### src/rtl/smooth_pkg.sv
// ============================================================================
// Module  : smooth_pkg
// Purpose : Shared types for the 3x3 smoothening window sequencer: default
//           pixel width, pixel/window types and the sequencer state encoding.
// Ports   : none (package)
// Revision: 1.0 - initial release
// ============================================================================
`default_nettype none

package smooth_pkg;

  // Pixel width expected by the smoothening kernel input.
  localparam int DATA_W_DEFAULT = 12;

  typedef logic [DATA_W_DEFAULT-1:0] pixel_t;

  // Row-major 3x3 window: [0] = top-left, [8] = bottom-right.
  typedef pixel_t [8:0] window_t;

  typedef enum logic [1:0] {
    IDLE  = 2'd0,
    RUN   = 2'd1,
    FLUSH = 2'd2,
    DONE  = 2'd3
  } seq_state_t;

endpackage

`default_nettype wire

### src/rtl/smooth_window_seq_if.sv
// ============================================================================
// Module  : smooth_window_seq_if
// Purpose : Pixel-in / window-out stream bundle of the window sequencer.
// Ports   : pix_in, pix_valid, pix_ready   raster pixel stream
//           win, win_valid, win_ready      3x3 window stream toward kernel
//           modport master = stream source/sink (environment side)
//           modport slave  = sequencer side
// Revision: 1.0 - initial release
// ============================================================================
`default_nettype none

interface smooth_window_seq_if #(
  parameter int DATA_W = smooth_pkg::DATA_W_DEFAULT
);

  logic [DATA_W-1:0]      pix_in;
  logic                   pix_valid;
  logic                   pix_ready;
  logic [8:0][DATA_W-1:0] win;
  logic                   win_valid;
  logic                   win_ready;

  modport master (
    output pix_in, pix_valid, win_ready,
    input  pix_ready, win, win_valid
  );

  modport slave (
    input  pix_in, pix_valid, win_ready,
    output pix_ready, win, win_valid
  );

endinterface

`default_nettype wire

### src/rtl/smooth_line_buf.sv
// ============================================================================
// Module  : smooth_line_buf
// Purpose : Two-row line buffer, IMG_W deep. Row lb0 holds the previous row,
//           lb1 the row before that. Reading and writing the same column in
//           one cycle returns the old contents (read-before-write).
// Ports   : clk           clock
//           i_we          write enable (pixel accepted)
//           i_col         column address
//           i_din         incoming pixel
//           o_lb0, o_lb1  stored pixels at i_col (one and two rows up)
// Revision: 1.0 - initial release
// ============================================================================
`default_nettype none

module smooth_line_buf #(
  parameter int DATA_W = 12,
  parameter int IMG_W  = 8
) (
  input  logic                     clk,
  input  logic                     i_we,
  input  logic [$clog2(IMG_W)-1:0] i_col,
  input  logic [DATA_W-1:0]        i_din,
  output logic [DATA_W-1:0]        o_lb0,
  output logic [DATA_W-1:0]        o_lb1
);

  // Storage only; contents are not reset.
  logic [DATA_W-1:0] r_lb0 [IMG_W];
  logic [DATA_W-1:0] r_lb1 [IMG_W];

  assign o_lb0 = r_lb0[i_col];
  assign o_lb1 = r_lb1[i_col];

  // Column c ages by one row: lb0 moves up into lb1, new pixel lands in lb0.
  always_ff @(posedge clk) begin
    if (i_we) begin
      r_lb1[i_col] <= r_lb0[i_col];
      r_lb0[i_col] <= i_din;
    end
  end

endmodule

`default_nettype wire

### src/rtl/smooth_window_seq.sv
// ============================================================================
// Module  : smooth_window_seq
// Purpose : Frame sequencer for the 3x3 smoothening kernel. Consumes one
//           raster-order frame per start pulse, assembles 3x3 windows from
//           two line buffers and hands each interior window to the kernel
//           over valid/ready. Border pixels produce no window.
// Ports   : clk        clock, rising edge
//           reset      asynchronous, active-high
//           start      1-cycle pulse, starts a frame when idle
//           bus        smooth_window_seq_if.slave (pixel in / window out)
//           busy       frame in progress
//           done       1-cycle pulse after the last window is accepted
//           win_count  windows accepted this frame (SMOOTH_STATUS_EN only)
// Config  : `define SMOOTH_STATUS_EN adds the saturating win_count output.
// Revision: 1.0 - initial release
// ============================================================================
`default_nettype none

module smooth_window_seq
  import smooth_pkg::*;
#(
  parameter int DATA_W = DATA_W_DEFAULT,
  parameter int IMG_W  = 8,
  parameter int IMG_H  = 8
) (
  input  logic                clk,
  input  logic                reset,
  input  logic                start,
  smooth_window_seq_if.slave  bus,
  output logic                busy,
  output logic                done
`ifdef SMOOTH_STATUS_EN
  ,
  output logic [15:0]         win_count
`endif
);

  localparam int COL_W = $clog2(IMG_W);
  localparam int ROW_W = $clog2(IMG_H);

  localparam logic [COL_W-1:0] c_col_last = COL_W'(IMG_W - 1);
  localparam logic [ROW_W-1:0] c_row_last = ROW_W'(IMG_H - 1);

  seq_state_t             r_state;
  logic [COL_W-1:0]       r_col;
  logic [ROW_W-1:0]       r_row;
  // Two most recent columns, index 0 is the older one (window column 0).
  logic [1:0][DATA_W-1:0] r_top;
  logic [1:0][DATA_W-1:0] r_mid;
  logic [1:0][DATA_W-1:0] r_bot;
  logic [8:0][DATA_W-1:0] r_win;
  logic                   r_win_valid;
  logic                   r_busy;
  logic                   r_done;

  logic                   w_pix_ready;
  logic                   w_pix_take;
  logic                   w_win_take;
  logic                   w_last_pix;
  logic                   w_emit;
  logic [DATA_W-1:0]      w_lb0;
  logic [DATA_W-1:0]      w_lb1;

  // A held window blocks new pixels unless it is being taken this cycle,
  // which lets a new window replace it back-to-back at one pixel per clock.
  assign w_pix_ready = (r_state == RUN) && (!r_win_valid || bus.win_ready);
  assign w_pix_take  = bus.pix_valid && w_pix_ready;
  assign w_win_take  = r_win_valid && bus.win_ready;
  assign w_last_pix  = (r_row == c_row_last) && (r_col == c_col_last);
  // The first window of each row appears at column 2, once all three
  // columns come from the current row set.
  assign w_emit      = (r_row >= ROW_W'(2)) && (r_col >= COL_W'(2));

  smooth_line_buf #(
    .DATA_W (DATA_W),
    .IMG_W  (IMG_W)
  ) u_line_buf (
    .clk    (clk),
    .i_we   (w_pix_take),
    .i_col  (r_col),
    .i_din  (bus.pix_in),
    .o_lb0  (w_lb0),
    .o_lb1  (w_lb1)
  );

  always_ff @(posedge clk or posedge reset) begin
    if (reset) begin
      r_state     <= IDLE;
      r_col       <= '0;
      r_row       <= '0;
      r_top       <= '0;
      r_mid       <= '0;
      r_bot       <= '0;
      r_win       <= '0;
      r_win_valid <= 1'b0;
      r_busy      <= 1'b0;
      r_done      <= 1'b0;
    end else begin
      r_done <= 1'b0;

      if (w_win_take) begin
        r_win_valid <= 1'b0;
      end

      if (w_pix_take) begin
        r_top <= {w_lb1, r_top[1]};
        r_mid <= {w_lb0, r_mid[1]};
        r_bot <= {bus.pix_in, r_bot[1]};

        if (w_emit) begin
          r_win_valid <= 1'b1;
          r_win[0]    <= r_top[0];
          r_win[1]    <= r_top[1];
          r_win[2]    <= w_lb1;
          r_win[3]    <= r_mid[0];
          r_win[4]    <= r_mid[1];
          r_win[5]    <= w_lb0;
          r_win[6]    <= r_bot[0];
          r_win[7]    <= r_bot[1];
          r_win[8]    <= bus.pix_in;
        end

        // Counters never run past the frame: the last pixel returns both
        // to zero instead of bumping the row.
        if (r_col == c_col_last) begin
          r_col <= '0;
          r_row <= w_last_pix ? '0 : r_row + 1'b1;
        end else begin
          r_col <= r_col + 1'b1;
        end
      end

      case (r_state)
        IDLE: begin
          if (start) begin
            r_state <= RUN;
            r_busy  <= 1'b1;
            r_col   <= '0;
            r_row   <= '0;
          end
        end
        RUN: begin
          if (w_pix_take && w_last_pix) begin
            r_state <= FLUSH;
          end
        end
        FLUSH: begin
          if (!r_win_valid) begin
            r_state <= DONE;
            r_done  <= 1'b1;
          end
        end
        DONE: begin
          r_state <= IDLE;
          r_busy  <= 1'b0;
        end
        default: begin
          r_state <= IDLE;
          r_busy  <= 1'b0;
        end
      endcase
    end
  end

`ifdef SMOOTH_STATUS_EN
  logic [15:0] r_win_count;

  always_ff @(posedge clk or posedge reset) begin
    if (reset) begin
      r_win_count <= '0;
    end else if ((r_state == IDLE) && start) begin
      r_win_count <= '0;
    end else if (w_win_take && (r_win_count != 16'hFFFF)) begin
      r_win_count <= r_win_count + 16'd1;
    end
  end

  assign win_count = r_win_count;
`endif

  assign bus.pix_ready = w_pix_ready;
  assign bus.win       = r_win;
  assign bus.win_valid = r_win_valid;
  assign busy          = r_busy;
  assign done          = r_done;

endmodule

`default_nettype wire
### src/flat_wrapper.sv
// flat-port wrapper written by rule: the top's interface ports become plain ports
module smooth_window_seq_flat import smooth_pkg::*;
#(
  parameter int DATA_W = DATA_W_DEFAULT,
  parameter int IMG_W  = 8,
  parameter int IMG_H  = 8
)
  (clk, reset, start, busy, done, bus_pix_in, bus_pix_valid, bus_win_ready, bus_pix_ready, bus_win, bus_win_valid);
  smooth_window_seq_if #(.DATA_W(DATA_W)) bus_i ();
  input  logic clk;
  input  logic reset;
  input  logic start;
  output logic busy;
  output logic done;
  input wire logic [$bits(bus_i.pix_in)-1:0] bus_pix_in;
  input wire logic [$bits(bus_i.pix_valid)-1:0] bus_pix_valid;
  input wire logic [$bits(bus_i.win_ready)-1:0] bus_win_ready;
  output wire logic [$bits(bus_i.pix_ready)-1:0] bus_pix_ready;
  output wire logic [$bits(bus_i.win)-1:0] bus_win;
  output wire logic [$bits(bus_i.win_valid)-1:0] bus_win_valid;
  assign bus_i.pix_in = bus_pix_in;
  assign bus_i.pix_valid = bus_pix_valid;
  assign bus_i.win_ready = bus_win_ready;
  assign bus_pix_ready = bus_i.pix_ready;
  assign bus_win = bus_i.win;
  assign bus_win_valid = bus_i.win_valid;
  smooth_window_seq #(.DATA_W(DATA_W), .IMG_W(IMG_W), .IMG_H(IMG_H)) u_core (.clk(clk), .reset(reset), .start(start), .bus(bus_i), .busy(busy), .done(done));
endmodule
### config.mk
export PLATFORM = asap7
export DESIGN_NAME = smooth_window_seq_flat
export DESIGN_NICKNAME = d
export VERILOG_FILES = /design/src/rtl/smooth_pkg.sv /design/src/rtl/smooth_window_seq_if.sv /design/src/rtl/smooth_line_buf.sv /design/src/rtl/smooth_window_seq.sv /design/src/flat_wrapper.sv
export SDC_FILE = /design/constraint.sdc
export NUM_CORES = 1
export LEC_CHECK = 0
export BUFFER_PORTS_ARGS = -buffer_cell BUFx2_ASAP7_75t_R
export CAP_MARGIN = 20
export CORE_ASPECT_RATIO = 0.5
export CORE_MARGIN = 1
export CORE_UTILIZATION = 39
export CORNER = BC
export CTS_CLUSTER_DIAMETER = 5
export CTS_CLUSTER_SIZE = 12
export DETAILED_ROUTE_END_ITERATION = 6
export HOLD_SLACK_MARGIN = 8.0
export REMOVE_ABC_BUFFERS = 1
export SLEW_MARGIN = 15
export SYNTH_ARGS = -nofsm -noshare
export SYNTH_HDL_FRONTEND = slang
export SYNTH_SLANG_ARGS = --single-unit
### constraint.sdc
# times in ps, capacitances in fF
create_clock -name clk -period 630 [get_ports clk]
set_input_delay 157.5 -clock clk [delete_from_list [all_inputs] [get_ports clk]]
set_output_delay 157.5 -clock clk [all_outputs]
set_load 2 [all_outputs]
After elaboration in Yosys (flattened, before gate mapping):

Memory sizes are Yosys's and may differ from the RTL's.
Cells that the tools add are included.

* register bits: 191
* latch bits: 0
* memory bits (writable): 192
* bits in read-only memories: 0
* bits of input ports: 17
* output and inout port bits: 112
* word-level logic and storage cells: 70
* memories: 2

* add/subtract/negate cells: 2
* multipliers: 0
* divide/modulo/power cells: 0
* magnitude comparators: 2
* eq/ne operators: 8
* shifts and indexed selects: 0
* multiplexer cells: 22
* bitwise operators: 0
* reductions and logical operators: 13

Memory list
* u_core.u_line_buf.r_lb0: depth 8, bits a word 12, read ports 1, clocked after Yosys merged registers in 0, wr ports 1, line smooth_line_buf.sv:28 `logic [DATA_W-1:0] r_lb0 [IMG_W];`
* u_core.u_line_buf.r_lb1: depth 8, bits a word 12, read ports 1, clocked after Yosys merged registers in 0, wr ports 1, line smooth_line_buf.sv:29 `logic [DATA_W-1:0] r_lb1 [IMG_W];`

Operators with widths (count)
* 3-bit two-way mux: 9
* 1-bit two-way mux: 8
* 2-bit case mux with 4 select lines: 1
* 3-bit by 1-bit adder with 3-bit output, second input constant: 2
* 3-bit equality test, second input constant: 2
* 3-bit by 2-bit >= comparator with 1-bit output, second input constant: 2
* 1-bit logical AND: 6
* 2-bit two-way mux: 3
* 2-bit != test, second input constant: 3
* 2-bit equality test, second input constant: 2
* 2-bit AND reduction: 2
* 3-bit AND reduction: 1
* 2-bit by 1-bit equality test with 1-bit output, second input constant: 1
* 2-bit zero test: 1
* 1-bit case mux with 2 select lines: 1
* 2-bit nonzero test: 1
* 1-bit zero test: 1
* 1-bit logical OR: 1

Logic depth before layout (Yosys ltp):

Gate-level depths: netlist of the first run.

* depth after elaboration: 7
* depth in mapped cells: 8
* gate-level depth less buffers: 4

Cells and area by module:

From an unflattened synthesis of the first run, not the netlist that was laid out.

* cell total of the unflattened synthesis: 1755
* area, all modules: 250.062 um2

Modules (own cells, without submodules)
* smooth_line_buf: times used 1, cells each 1000, area each 128.873 um2, seq. area each 55.987 um2
* smooth_window_seq: times used 1, cells each 755, area each 121.189 um2, seq. area each 72.404 um2

Worst setup path after synthesis of the first run:

No wires, ideal clock.

* path kind: input to output
* from: input port bus_win_ready
* to: output port bus_pix_ready
* arrival time: 204.9 ps
* data required time: 472.5 ps
* slack: 267.6 ps
* stages on the path: 3
* path buffers: 1
* cells stage by stage: OR2x2 -> BUFx6f -> AND3x1

* longest elaborated chain between the ends: 2

RTL lines
* start: declaration: line flat_wrapper.sv:17 `input wire logic [$bits(bus_i.win_ready)-1:0] bus_win_ready;`
* 1-bit logical OR: line smooth_window_seq.sv:66 `assign w_pix_ready = (r_state == RUN) && (!r_win_valid || bus.win_ready);`
* 1-bit logical AND: line smooth_window_seq.sv:66
* end: declaration: line flat_wrapper.sv:18 `output wire logic [$bits(bus_i.pix_ready)-1:0] bus_pix_ready;`

Every way passes these cells.

Final worst setup path of the first run:

Same ends and word-level chain as after synthesis.

==> flow_summary.rst, run 1 <==
.. list-table::
   :header-rows: 1

   * - Metric
     - Value
   * - Total inserted antenna cells
     - 0
   * - Final Hold Violating Endpoints
     - 0
   * - Arrival @ worst endpoint
     - 230 ps
   * - FF-to-FF Start
     - u_core.r_col[1]
   * - Post-layout total power
     - 0.00533 W
   * - Cell types with the largest area share after synthesis
     - DFFASRHQNx1 (28%), DFFHQNx1 (22%), AO21x1 (7.3%), AOI21x1 (6.8%), NAND2x1 (6.5%)
   * - Synth Register Bits
     - 383
   * - Row Count
     - 67
   * - Final worst-path cycle share
     - 61.4%
   * - Initial Utilization
     - 39.3%
   * - Detailed Route WL
     - 5.34 mm
   * - Proportion of synthesized flip-flops having asynchronous set or reset
     - 49.9%
   * - Layout filler cell count
     - 3153
   * - Boundary pin count
     - 129
   * - DRC violation total after the first TritonRoute iteration
     - 226
   * - Half-perimeter wire length after placement
     - 3.25 mm
   * - Most crowded layer after global routing
     - M2
   * - Area added between synthesis and finish
     - 12.1%
   * - Share of power burned in registers
     - 37.6%
   * - FF-to-FF setup slack
     - 245 ps
   * - Routing usage on M4
     - 1.77%
   * - Cell area power density
     - 18500 nW/µm²
   * - Layout Skew
     - 7.66 ps
   * - R2R cell count
     - 4
   * - Die area
     - 774 µm²
   * - Pin slew with the least headroom to its limit
     - 258 ps
   * - Layout cell share with drive strength beyond 1
     - 28.3%
   * - Maximum number of pins on one net before global-route repair
     - 102
   * - Dpl cell area
     - 270 µm²
   * - RSZ-0062 raised after global routing
     - no
   * - Count of buffers inserted at the top-level ports
     - 128
   * - CTS Sinks
     - 383
   * - Area of the mapped netlist
     - 258 µm²
   * - Synth unique cells
     - 34
   * - Seq/Total Area, Yosys
     - 49.8%
   * - Combinational power share
     - 40.2%
   * - Amount of wire on M4 after detailed routing
     - 355 µm
   * - Wirelength per Cell
     - 2.43 µm
   * - M2 routed wirelength after detailed routing
     - 2.38 mm
   * - Max-Slew Margin vs Limit
     - 19.4%
   * - Fraction of post-synthesis cell area in the top cell type by area
     - 28.1%
   * - Chip Height
     - 20.2 µm
   * - Peak supply drop
     - 4.30 mV
   * - Post-synthesis area per instance
     - 0.148 µm²
   * - Worst Hold Path EP
     - u_core.u_line_buf.r_lb0[4][0]
   * - Post-synthesis cell type with the largest combined area
     - DFFASRHQNx1
   * - M3 usage
     - 15.6%
   * - Later-pin clock latency in the skew report
     - 73 ps
   * - Die outline width
     - 38.4 µm
   * - Highest achievable clock rate
     - 2580 MHz
   * - Number of global-route vias before repair
     - 14700
   * - Total negative slack
     - 0 ps
   * - Grt total ovfl
     - 0
   * - Min Hold Slack
     - 36.3 ps
   * - M2 Resource Use GR
     - 21.2%
   * - Cell internal pwr
     - 0.00347 W
   * - Final Max Tran Viols
     - 0
   * - Critical path class
     - in2out
   * - Final critical path time including I/O delays and setup
     - 387 ps
   * - Clock tree from TritonCTS
     - done
   * - Vias/cell
     - 7.41
   * - Clock H-tree levels
     - 2
   * - Share of total power in the clock network
     - 22.2%
   * - Leakage power of the design
     - 151 nW
   * - Non-Filler Instances
     - 2199
   * - Number of hold-repair buffers added at the cts stage
     - 0
   * - Global placement routability congestion
     - 0.537
   * - Net load switching power
     - 0.00186 W
   * - Wire length of the first global-routing pass
     - 8.18 mm
   * - Post-detailed-route DRC marker count
     - 0
   * - Number of failing setup endpoints in the final timing report
     - 0
   * - Required time of the critical path
     - 473 ps
   * - Type of element capturing the critical path
     - output port
   * - Core area
     - 656 µm²
   * - Hold path start
     - u_core.u_line_buf.r_lb0[4][0]
   * - Startpoint class of the critical path
     - input pin
   * - Number of instances resized during post-cts repair
     - 0
   * - Net switching fraction of the power
     - 35.0%
   * - Inserted Clock Buffers
     - 45
   * - CTS Root Cell
     - BUFx8
   * - Post-CTS Setup Inserts
     - 0
   * - Clock-pin transition on the worst setup and hold timing paths
     - 9 ps
   * - Longest Clk Path Bufs
     - 3
   * - Hold WC Path Type
     - reg2reg
   * - Dominant synthesized flop cell
     - DFFHQNx1
   * - Number of instances in the placed design
     - 2115
   * - Summed area of non-filler cells in the final layout
     - 289 µm²
   * - Vias
     - 16300
   * - Outcome
     - finished clean
   * - Cell count after synthesis
     - 1747
   * - All-Layer GR Usage
     - 8.23%
   * - Net count of the finished layout
     - 2012
   * - Reported max-cap violation count
     - 0
   * - FF-to-FF End
     - u_core.bus.win[28]
   * - Critical Path Fanout Max
     - 7
   * - Initial DRT Pass Iterations
     - 4
   * - YS warnings
     - 1
   * - Cells on Worst Hold Path
     - 1
   * - M3 WL post-DR
     - 2.43 mm
   * - DRT antenna net count
     - 0
kinds of logic after synthesis:
family / Yosys count / synth area share (%)
compound gates: 625 / 27.4
simple gates: 420 / 14.6
flops: 383 / 49.8
buf+inv: 317 / 8.12
xor+xnor: 1 / 0.0622
other cells: 1 / 0.0170
synth_stat cells, types with 25 or more instances:
cell           n
AND2x2       111
NOR2x1        37
AOI21x1      150
DFFHQNx1     192
AO21x1       215
BUFx3         31
NAND2x1      192
AO31x2        26
BUFx2         78
AOI22x1       25
INVx1        174
DFFASRHQNx1  191
OA21x2       144
AND3x1        51
layer usage:
layer / up-vias / share of wire (%)
M1: 6095 / -
M2: 9358 / 45
M6: 0 / 0
M5: 0 / 3.1
M4: 189 / 6.7
M7: - / 0
M3: 657 / 46
state kept, by name, indices dropped and copies added (netlist names):
signal,flops
u_core.r_mid,24
u_core.u_line_buf.r_lb0,96
u_core.r_bot,24
u_core.r_top,24
u_core.u_line_buf.r_lb1,96
u_core.bus.win_valid,1
u_core.r_row,3
u_core.bus.win,108
u_core.done,1
u_core.busy,1
u_core.r_col,3
u_core.r_state,2
critical path, cell delays in order:
cell and delay, ps:
BUFx2 12, OR2x2 22, AND3x1 21, BUFx2 16
cell usage in the layout, fill, tap and decap left out, types with 2 or more instances in the layout:
| cell | instances |
|---|---|
| AND2x2 | 111 |
| AND3x1 | 51 |
| AND5x2 | 3 |
| AO21x1 | 215 |
| AO21x2 | 8 |
| AO31x2 | 26 |
| AO32x1 | 24 |
| AOI21x1 | 150 |
| AOI22x1 | 25 |
| BUFx16f | 44 |
| BUFx2 | 138 |
| BUFx24 | 3 |
| BUFx3 | 16 |
| BUFx4f | 3 |
| BUFx6f | 8 |
| BUFx8 | 5 |
| DFFASRHQNx1 | 191 |
| DFFHQNx1 | 192 |
| INVx1 | 172 |
| INVx2 | 4 |
| INVx3 | 14 |
| INVx5 | 3 |
| NAND2x1 | 192 |
| NAND2x2 | 2 |
| NOR2x1 | 36 |
| OA21x2 | 144 |
| OA31x2 | 24 |
| OAI21x1 | 8 |
| OR2x2 | 12 |
| OR3x1 | 3 |
| OR5x1 | 3 |
| TIEHIx1 | 191 |
per-stage QoR:
| stage | setup WS [ps] | utilization, % |
|---|---|---|
| after floorplan | -179 | - |
| after global placement | 223 | 41.1 |
| after detailed placement | 224 | 41.2 |
| after CTS | 233 | 43.9 |
| after global routing | 237 | 44.0 |
| final | 243 | 44.0 |
power by group through the flow:
stage	sequential, W	clock [W]	combinational (W)
floorplan	0.00204	0	0.00182
global placement	0.00203	0	0.00212
detailed placement	0.00203	0	0.00213
CTS	0.00201	0.00119	0.00214
global route	0.00203	0.00123	0.00225
finish	0.00201	0.00118	0.00214
worst max path at each step:
stage / from / end / slack (ps)
CTS: u_core.r_col[1] / u_core.u_line_buf.r_lb0[3][5] / 233
floorplan: u_core.r_col[0] / u_core.u_line_buf.r_lb1[5][0] / -179
finish: bus_win_ready / bus_pix_ready / 243
detailed placement: bus_win_ready / u_core.r_col[1] / 224
global placement: bus_win_ready / u_core.r_col[1] / 223
global route: u_core.r_col[1] / u_core.bus.win[25] / 237
cell type report:
| type | count | area (µm²) | share of cell area, % |
|---|---|---|---|
| Clock buffer | 63 | 16.7 | 5.80 |
| Clock inverter | 20 | 1.57 | 0.545 |
| Inverter | 174 | 7.65 | 2.65 |
| Multi-Input combinational cell | 1046 | 109 | 37.6 |
| Sequential cell | 383 | 128 | 44.5 |
| Tap cell | 168 | 4.90 | 1.70 |
| Tie cell | 191 | 8.35 | 2.89 |
| Timing Repair Buffer | 154 | 12.5 | 4.34 |
Note: power is estimated with default switching activity, not from simulation.
==> run 2, diff against run 1 <==
Clock period 630 ps to 340 ps, I/O delays scaled along.
==> flow_summary.rst, run 2 (same netlist as run 1, synthesis figures left out) <==
.. list-table::
   :header-rows: 1

   * - Metric
     - Value
   * - DRC violation total after the first TritonRoute iteration
     - 281
   * - Critical Path Sink
     - bus_pix_ready
   * - Number of hold-repair buffers added at the cts stage
     - 0
   * - Type of element capturing the critical path
     - output port
   * - Hold WC Path Type
     - in2async
   * - Outcome
     - finished clean
   * - Highest achievable clock rate
     - 3530 MHz
   * - Vias
     - 16600
   * - Global placement routability congestion
     - 0.552
   * - Multi-input gate area
     - 109 µm²
   * - Clock-pin transition on the worst setup and hold timing paths
     - 9 ps
   * - Final worst-path cycle share
     - 83.3%
   * - Final Max Tran Viols
     - 0
   * - Most common library cell in the layout ignoring fill and taps
     - AO21x1
   * - Pin slew with the least headroom to its limit
     - 135 ps
   * - Arrival @ worst endpoint
     - 198 ps
   * - Clock H-tree levels
     - 2
   * - Inserted Clock Buffers
     - 44
   * - Peak supply drop
     - 9.07 mV
   * - Die outline width
     - 38.4 µm
   * - Layout cell share with drive strength beyond 1
     - 29.1%
   * - Detailed Route WL
     - 5.46 mm
   * - FF-to-FF End
     - u_core.r_top[15]
   * - Layout filler cell count
     - 3188
   * - Clock tree from TritonCTS
     - done
   * - Grt total ovfl
     - 0
   * - Post-layout total power
     - 0.0100 W
   * - Post-CTS Setup Inserts
     - 0
   * - Total inserted antenna cells
     - 0
   * - Count of buffers inserted at the top-level ports
     - 128
   * - Number of instances resized during post-cts repair
     - 0
   * - Required time of the critical path
     - 255 ps
   * - Wirelength per Cell
     - 2.46 µm
   * - Row Count
     - 67
   * - Cell area power density
     - 34200 nW/µm²
   * - Chip Height
     - 20.2 µm
   * - Final critical path time including I/O delays and setup
     - 283 ps
   * - Maximum number of pins on one net before global-route repair
     - 50
   * - Area added between synthesis and finish
     - 13.4%
   * - Largest register FFs
     - 108
   * - Highest-count cells in the layout ignoring fill and taps
     - AO21x1 (215), NAND2x1 (192), DFFHQNx1 (192)
   * - DRT antenna net count
     - 0
   * - FF-to-FF Start
     - u_core.r_col[2]
   * - Die area
     - 774 µm²
   * - Leakage power of the design
     - 154 nW
   * - CTS Root Cell
     - BUFx8
   * - First element of the critical path
     - u_core.r_state[0]
   * - Boundary pin count
     - 129
   * - Initial Utilization
     - 39.3%
   * - RSZ-0062 raised after global routing
     - no
   * - Initial DRT Pass Iterations
     - 4
   * - Vias/cell
     - 7.47
   * - Number of instances in the placed design
     - 2145
   * - Sequential cell area
     - 128 µm²
   * - Number of global-route vias before repair
     - 14900
   * - Longest Clk Path Bufs
     - 3
   * - Startpoint class of the critical path
     - register
   * - Post-detailed-route DRC marker count
     - 0
   * - Half-perimeter wire length after placement
     - 3.52 mm
   * - FF-to-FF setup slack
     - 69 ps
   * - Layout Skew
     - 8.53 ps
   * - Net count of the finished layout
     - 2040
   * - Critical path class
     - reg2out
   * - R2R cell count
     - 5
   * - CTS Sinks
     - 383
   * - Later-pin clock latency in the skew report
     - 72 ps
   * - Non-Filler Instances
     - 2221
   * - All-Layer GR Usage
     - 8.41%
   * - Critical Path Fanout Max
     - 11
   * - Reported max-cap violation count
     - 0
   * - Core area
     - 656 µm²
   * - Number of failing setup endpoints in the final timing report
     - 0
   * - Final Hold Violating Endpoints
     - 0
   * - Max-Slew Margin vs Limit
     - 57.8%
   * - Wire length of the first global-routing pass
     - 8.36 mm
## run 2: routing by layer
layer  global-route usage (%)  wire (µm)  share of wire (%)
M2                       21.7       2390                 44
M3                       16.0       2520                 46
M4                       1.69        387                7.1
M5                       1.82        164                3.0
M6                          0          0                  0
M7                          0          0                  0
## run 2: worst min-delay path by stage
| stage | slack, ps | cells after the start | from | to |
|---|---|---|---|---|
| 3_3_place_gp | 35 | 1 | u_core.u_line_buf.r_lb0[6][11] | u_core.u_line_buf.r_lb0[6][11] |
| 6_report | 30 | 2 | reset | u_core.bus.win[51] |
| 3_5_place_dp | 36 | 1 | u_core.u_line_buf.r_lb0[4][11] | u_core.u_line_buf.r_lb0[4][11] |
| 2_1_floorplan | 35 | 1 | u_core.u_line_buf.r_lb0[0][0] | u_core.u_line_buf.r_lb0[0][0] |
| 5_1_grt | 26 | 2 | bus_pix_in[11] | u_core.r_bot[23] |
| 4_1_cts | 25 | 2 | bus_pix_in[0] | u_core.r_bot[12] |
## run 2: critical path, stage by stage (launching register included)
cell	delay, ps
DFFASRHQNx1	47
INVx1	37
AND3x1	25
BUFx2	16
## run 2: final cells by class
| class | instances | area share, % |
|---|---|---|
| clock buffer | 68 | 6.34 |
| timing repair buffer | 183 | 5.18 |
| multi-input combinational | 1046 | 37.2 |
| inverter | 174 | 2.62 |
| tie | 191 | 2.86 |
| tap | 168 | 1.68 |
| clock inverter | 8 | 0.205 |
| sequential | 383 | 43.9 |
## run 2: through the flow
step / TNS, ps / util, % / cell area (µm²) / setup slack (ps) / hold slack (ps)
3_5_place_dp: 0 / 41.6 / 273 / 55.6 / 35.9
6_report: 0 / 44.5 / 292 / 56.8 / 30.3
2_1_floorplan: -125901 / - / 253 / -469 / 34.6
5_1_grt: 0 / 44.5 / 292 / 45.0 / 26.3
4_1_cts: 0 / 44.5 / 292 / 49.0 / 24.7
3_3_place_gp: 0 / 41.6 / 273 / 55.9 / 35.5
## run 2: power breakdown
group / internal [W] / leakage, nW / switching [W]
clock: 0.00153 / 18.7 / 0.000767
combinational: 0.00189 / 83.6 / 0.00211
sequential: 0.00314 / 51.8 / 0.000568
==> run 3, diff against run 2 <==
Clock period 340 ps to 245 ps, I/O delays scaled along.
==> flow_summary.rst, run 3 (same netlist as run 1, synthesis figures left out) <==
.. list-table::
   :header-rows: 1

   * - Metric
     - Value
   * - Total inserted antenna cells
     - 0
   * - Half-perimeter wire length after placement
     - 3.66 mm
   * - Chain of cells forming the critical path
     - INVx2 > BUFx3 > BUFx3 > AND5x2 > BUFx24 > XNOR2x2 > AND2x2
   * - Type of element capturing the critical path
     - register
   * - Wire length of the first global-routing pass
     - 8.47 mm
   * - Pre-CTS WS
     - 10.3 ps
   * - Largest stage delay, worst path
     - 47 ps
   * - Net count of the finished layout
     - 2085
   * - FF-to-FF setup slack
     - -2 ps
   * - FF-to-FF End
     - u_core.r_col[1]
   * - Most common library cell in the layout ignoring fill and taps
     - AO21x1
   * - Final Max Tran Viols
     - 0
   * - Core area
     - 656 µm²
   * - Die area
     - 774 µm²
   * - R2R cell count
     - 7
   * - DRC violation total after the first TritonRoute iteration
     - 323
   * - Global placement routability congestion
     - 0.553
   * - Clock-pin transition on the worst setup and hold timing paths
     - 10 ps
   * - Clock tree from TritonCTS
     - done
   * - Detailed Route WL
     - 5.48 mm
   * - Final worst-path cycle share
     - 101%
   * - Pin slew with the least headroom to its limit
     - 129 ps
   * - Die outline width
     - 38.4 µm
   * - Boundary pin count
     - 129
   * - Vias
     - 16700
   * - Leakage power of the design
     - 162 nW
   * - Outcome
     - finished with violations
   * - Setup slack after layout
     - -2.31 ps
   * - Post-detailed-route DRC marker count
     - 0
   * - Total negative slack
     - -2.31 ps
   * - FF-to-FF Start
     - u_core.r_state[0]
   * - Final critical path time including I/O delays and setup
     - 247 ps
   * - Cell with the biggest individual delay on the critical path
     - DFFASRHQNx1
   * - Arrival @ worst endpoint
     - 306 ps
   * - Min Hold Slack
     - 10.8 ps
   * - Initial DRT Pass Iterations
     - 3
   * - Highest-count cells in the layout ignoring fill and taps
     - AO21x1 (215), NAND2x1 (192), DFFHQNx1 (192)
   * - Startpoint class of the critical path
     - register
   * - Final core utilization
     - 45.7%
   * - Grt total ovfl
     - 0
   * - Count of buffers inserted at the top-level ports
     - 128
   * - Reported max-cap violation count
     - 0
   * - Largest register FFs
     - 108
   * - Layout Skew
     - 9.62 ps
   * - Layout cell share with drive strength beyond 1
     - 30.8%
   * - Most used cell along the critical path
     - BUFx3
   * - Row Count
     - 67
   * - DRT antenna net count
     - 0
   * - Critical path class
     - reg2reg
   * - Number of global-route vias before repair
     - 15400
   * - Cell area power density
     - 47500 nW/µm²
   * - Gate family responsible for the most delay along the worst path
     - buffers and inverters
   * - Longest Clk Path Bufs
     - 3
   * - Later-pin clock latency in the skew report
     - 74 ps
   * - CTS Sinks
     - 383
   * - Initial Utilization
     - 39.3%
   * - Crit path buffers/inverters
     - 4
   * - Violations in the final reports
     - negative setup slack
   * - Wirelength per Cell
     - 2.41 µm
   * - Hold WC Path Type
     - in2async
   * - Maximum number of pins on one net before global-route repair
     - 52
   * - Highest achievable clock rate
     - 4040 MHz
   * - Chip Height
     - 20.2 µm
   * - Critical Path Fanout Max
     - 51
   * - Vias/cell
     - 7.36
   * - All-Layer GR Usage
     - 8.51%
   * - CTS Root Cell
     - BUFx8
   * - Area added between synthesis and finish
     - 16.3%
   * - Peak supply drop
     - 13.6 mV
   * - Required time of the critical path
     - 304 ps
   * - Final Hold Violating Endpoints
     - 0
   * - Inserted Clock Buffers
     - 46
   * - Max-Slew Margin vs Limit
     - 59.7%
   * - Clock H-tree levels
     - 2
   * - Number of failing setup endpoints in the final timing report
     - 1
==> run 3: cell types whose count changed in the layout (fill, tap and decap cells not counted), sizes merged <==
cell | previous run | this run
BUF | 251 | 297
INV | 182 | 185
CKINVDC | 0 | 1
==> run 3: power breakdown <==
group / internal (W) / switching [W] / total (W)
logic: 0.00275 / 0.00298 / 0.00572
registers: 0.00435 / 0.000773 / 0.00513
clock network: 0.00228 / 0.00112 / 0.00339
==> run 3: metal layers <==
layer  GRT usage, %  wire (µm)  part of all wire [%]
M6                0          0                     0
M3             16.0       2470                    45
M5             1.79        174                   3.2
M4             1.97        449                   8.2
M2             22.0       2390                    44
M7                0          0                     0
==> run 3: how the worst max path moves through the flow <==
| stage | slack (ps) | start | to | cells past startpoint |
|---|---|---|---|---|
| floorplan | -564 | u_core.r_col[0] | u_core.u_line_buf.r_lb1[5][0] | 4 |
| global placement | 10 | bus_win_ready | u_core.u_line_buf.r_lb0[3][8] | 7 |
| detailed placement | 10 | bus_win_ready | u_core.u_line_buf.r_lb0[3][8] | 7 |
| CTS | 0.1 | u_core.r_state[1] | bus_pix_ready | 3 |
| global route | -7 | u_core.r_state[0] | u_core.r_col[1] | 7 |
| finish | -2 | u_core.r_state[0] | u_core.r_col[1] | 7 |
==> run 3: repair_timing <==
action | 4_1_cts | 5_1_grt
gates resized for setup | 2 | 1
hold endpoints to repair | 13 | 0
hold buffers | 3 | 0
setup buffers | 2 | 4
setup endpoints to repair | 1 | 1
==> run 3: per-stage QoR <==
step	area (µm²)	power, W	std cells
2_1_floorplan	253	0.00993	1794
3_3_place_gp	278	0.0109	2180
3_5_place_dp	278	0.0109	2180
4_1_cts	299	0.0143	2267
5_1_grt	300	0.0147	2271
6_report	300	0.0142	2271
==> run 3: worst reg2reg max path, stage by stage, from the launching register on <==
cell and delay (ps):
DFFASRHQNx1 47, INVx2 15, BUFx3 16, BUFx3 16, AND5x2 42, BUFx24 29, XNOR2x2 53, AND2x2 14
==> run 3: layout make-up <==
type / instances / area, µm²
clock inverters: 12 / 1.28
clock buffers: 71 / 19.6
inverters: 174 / 7.67
multi-input cells: 1046 / 109
flip-flops and latches: 383 / 128
tie cells: 191 / 8.35
fillers: 3261 / 357
well taps: 168 / 4.90
repair buffers: 226 / 20.8
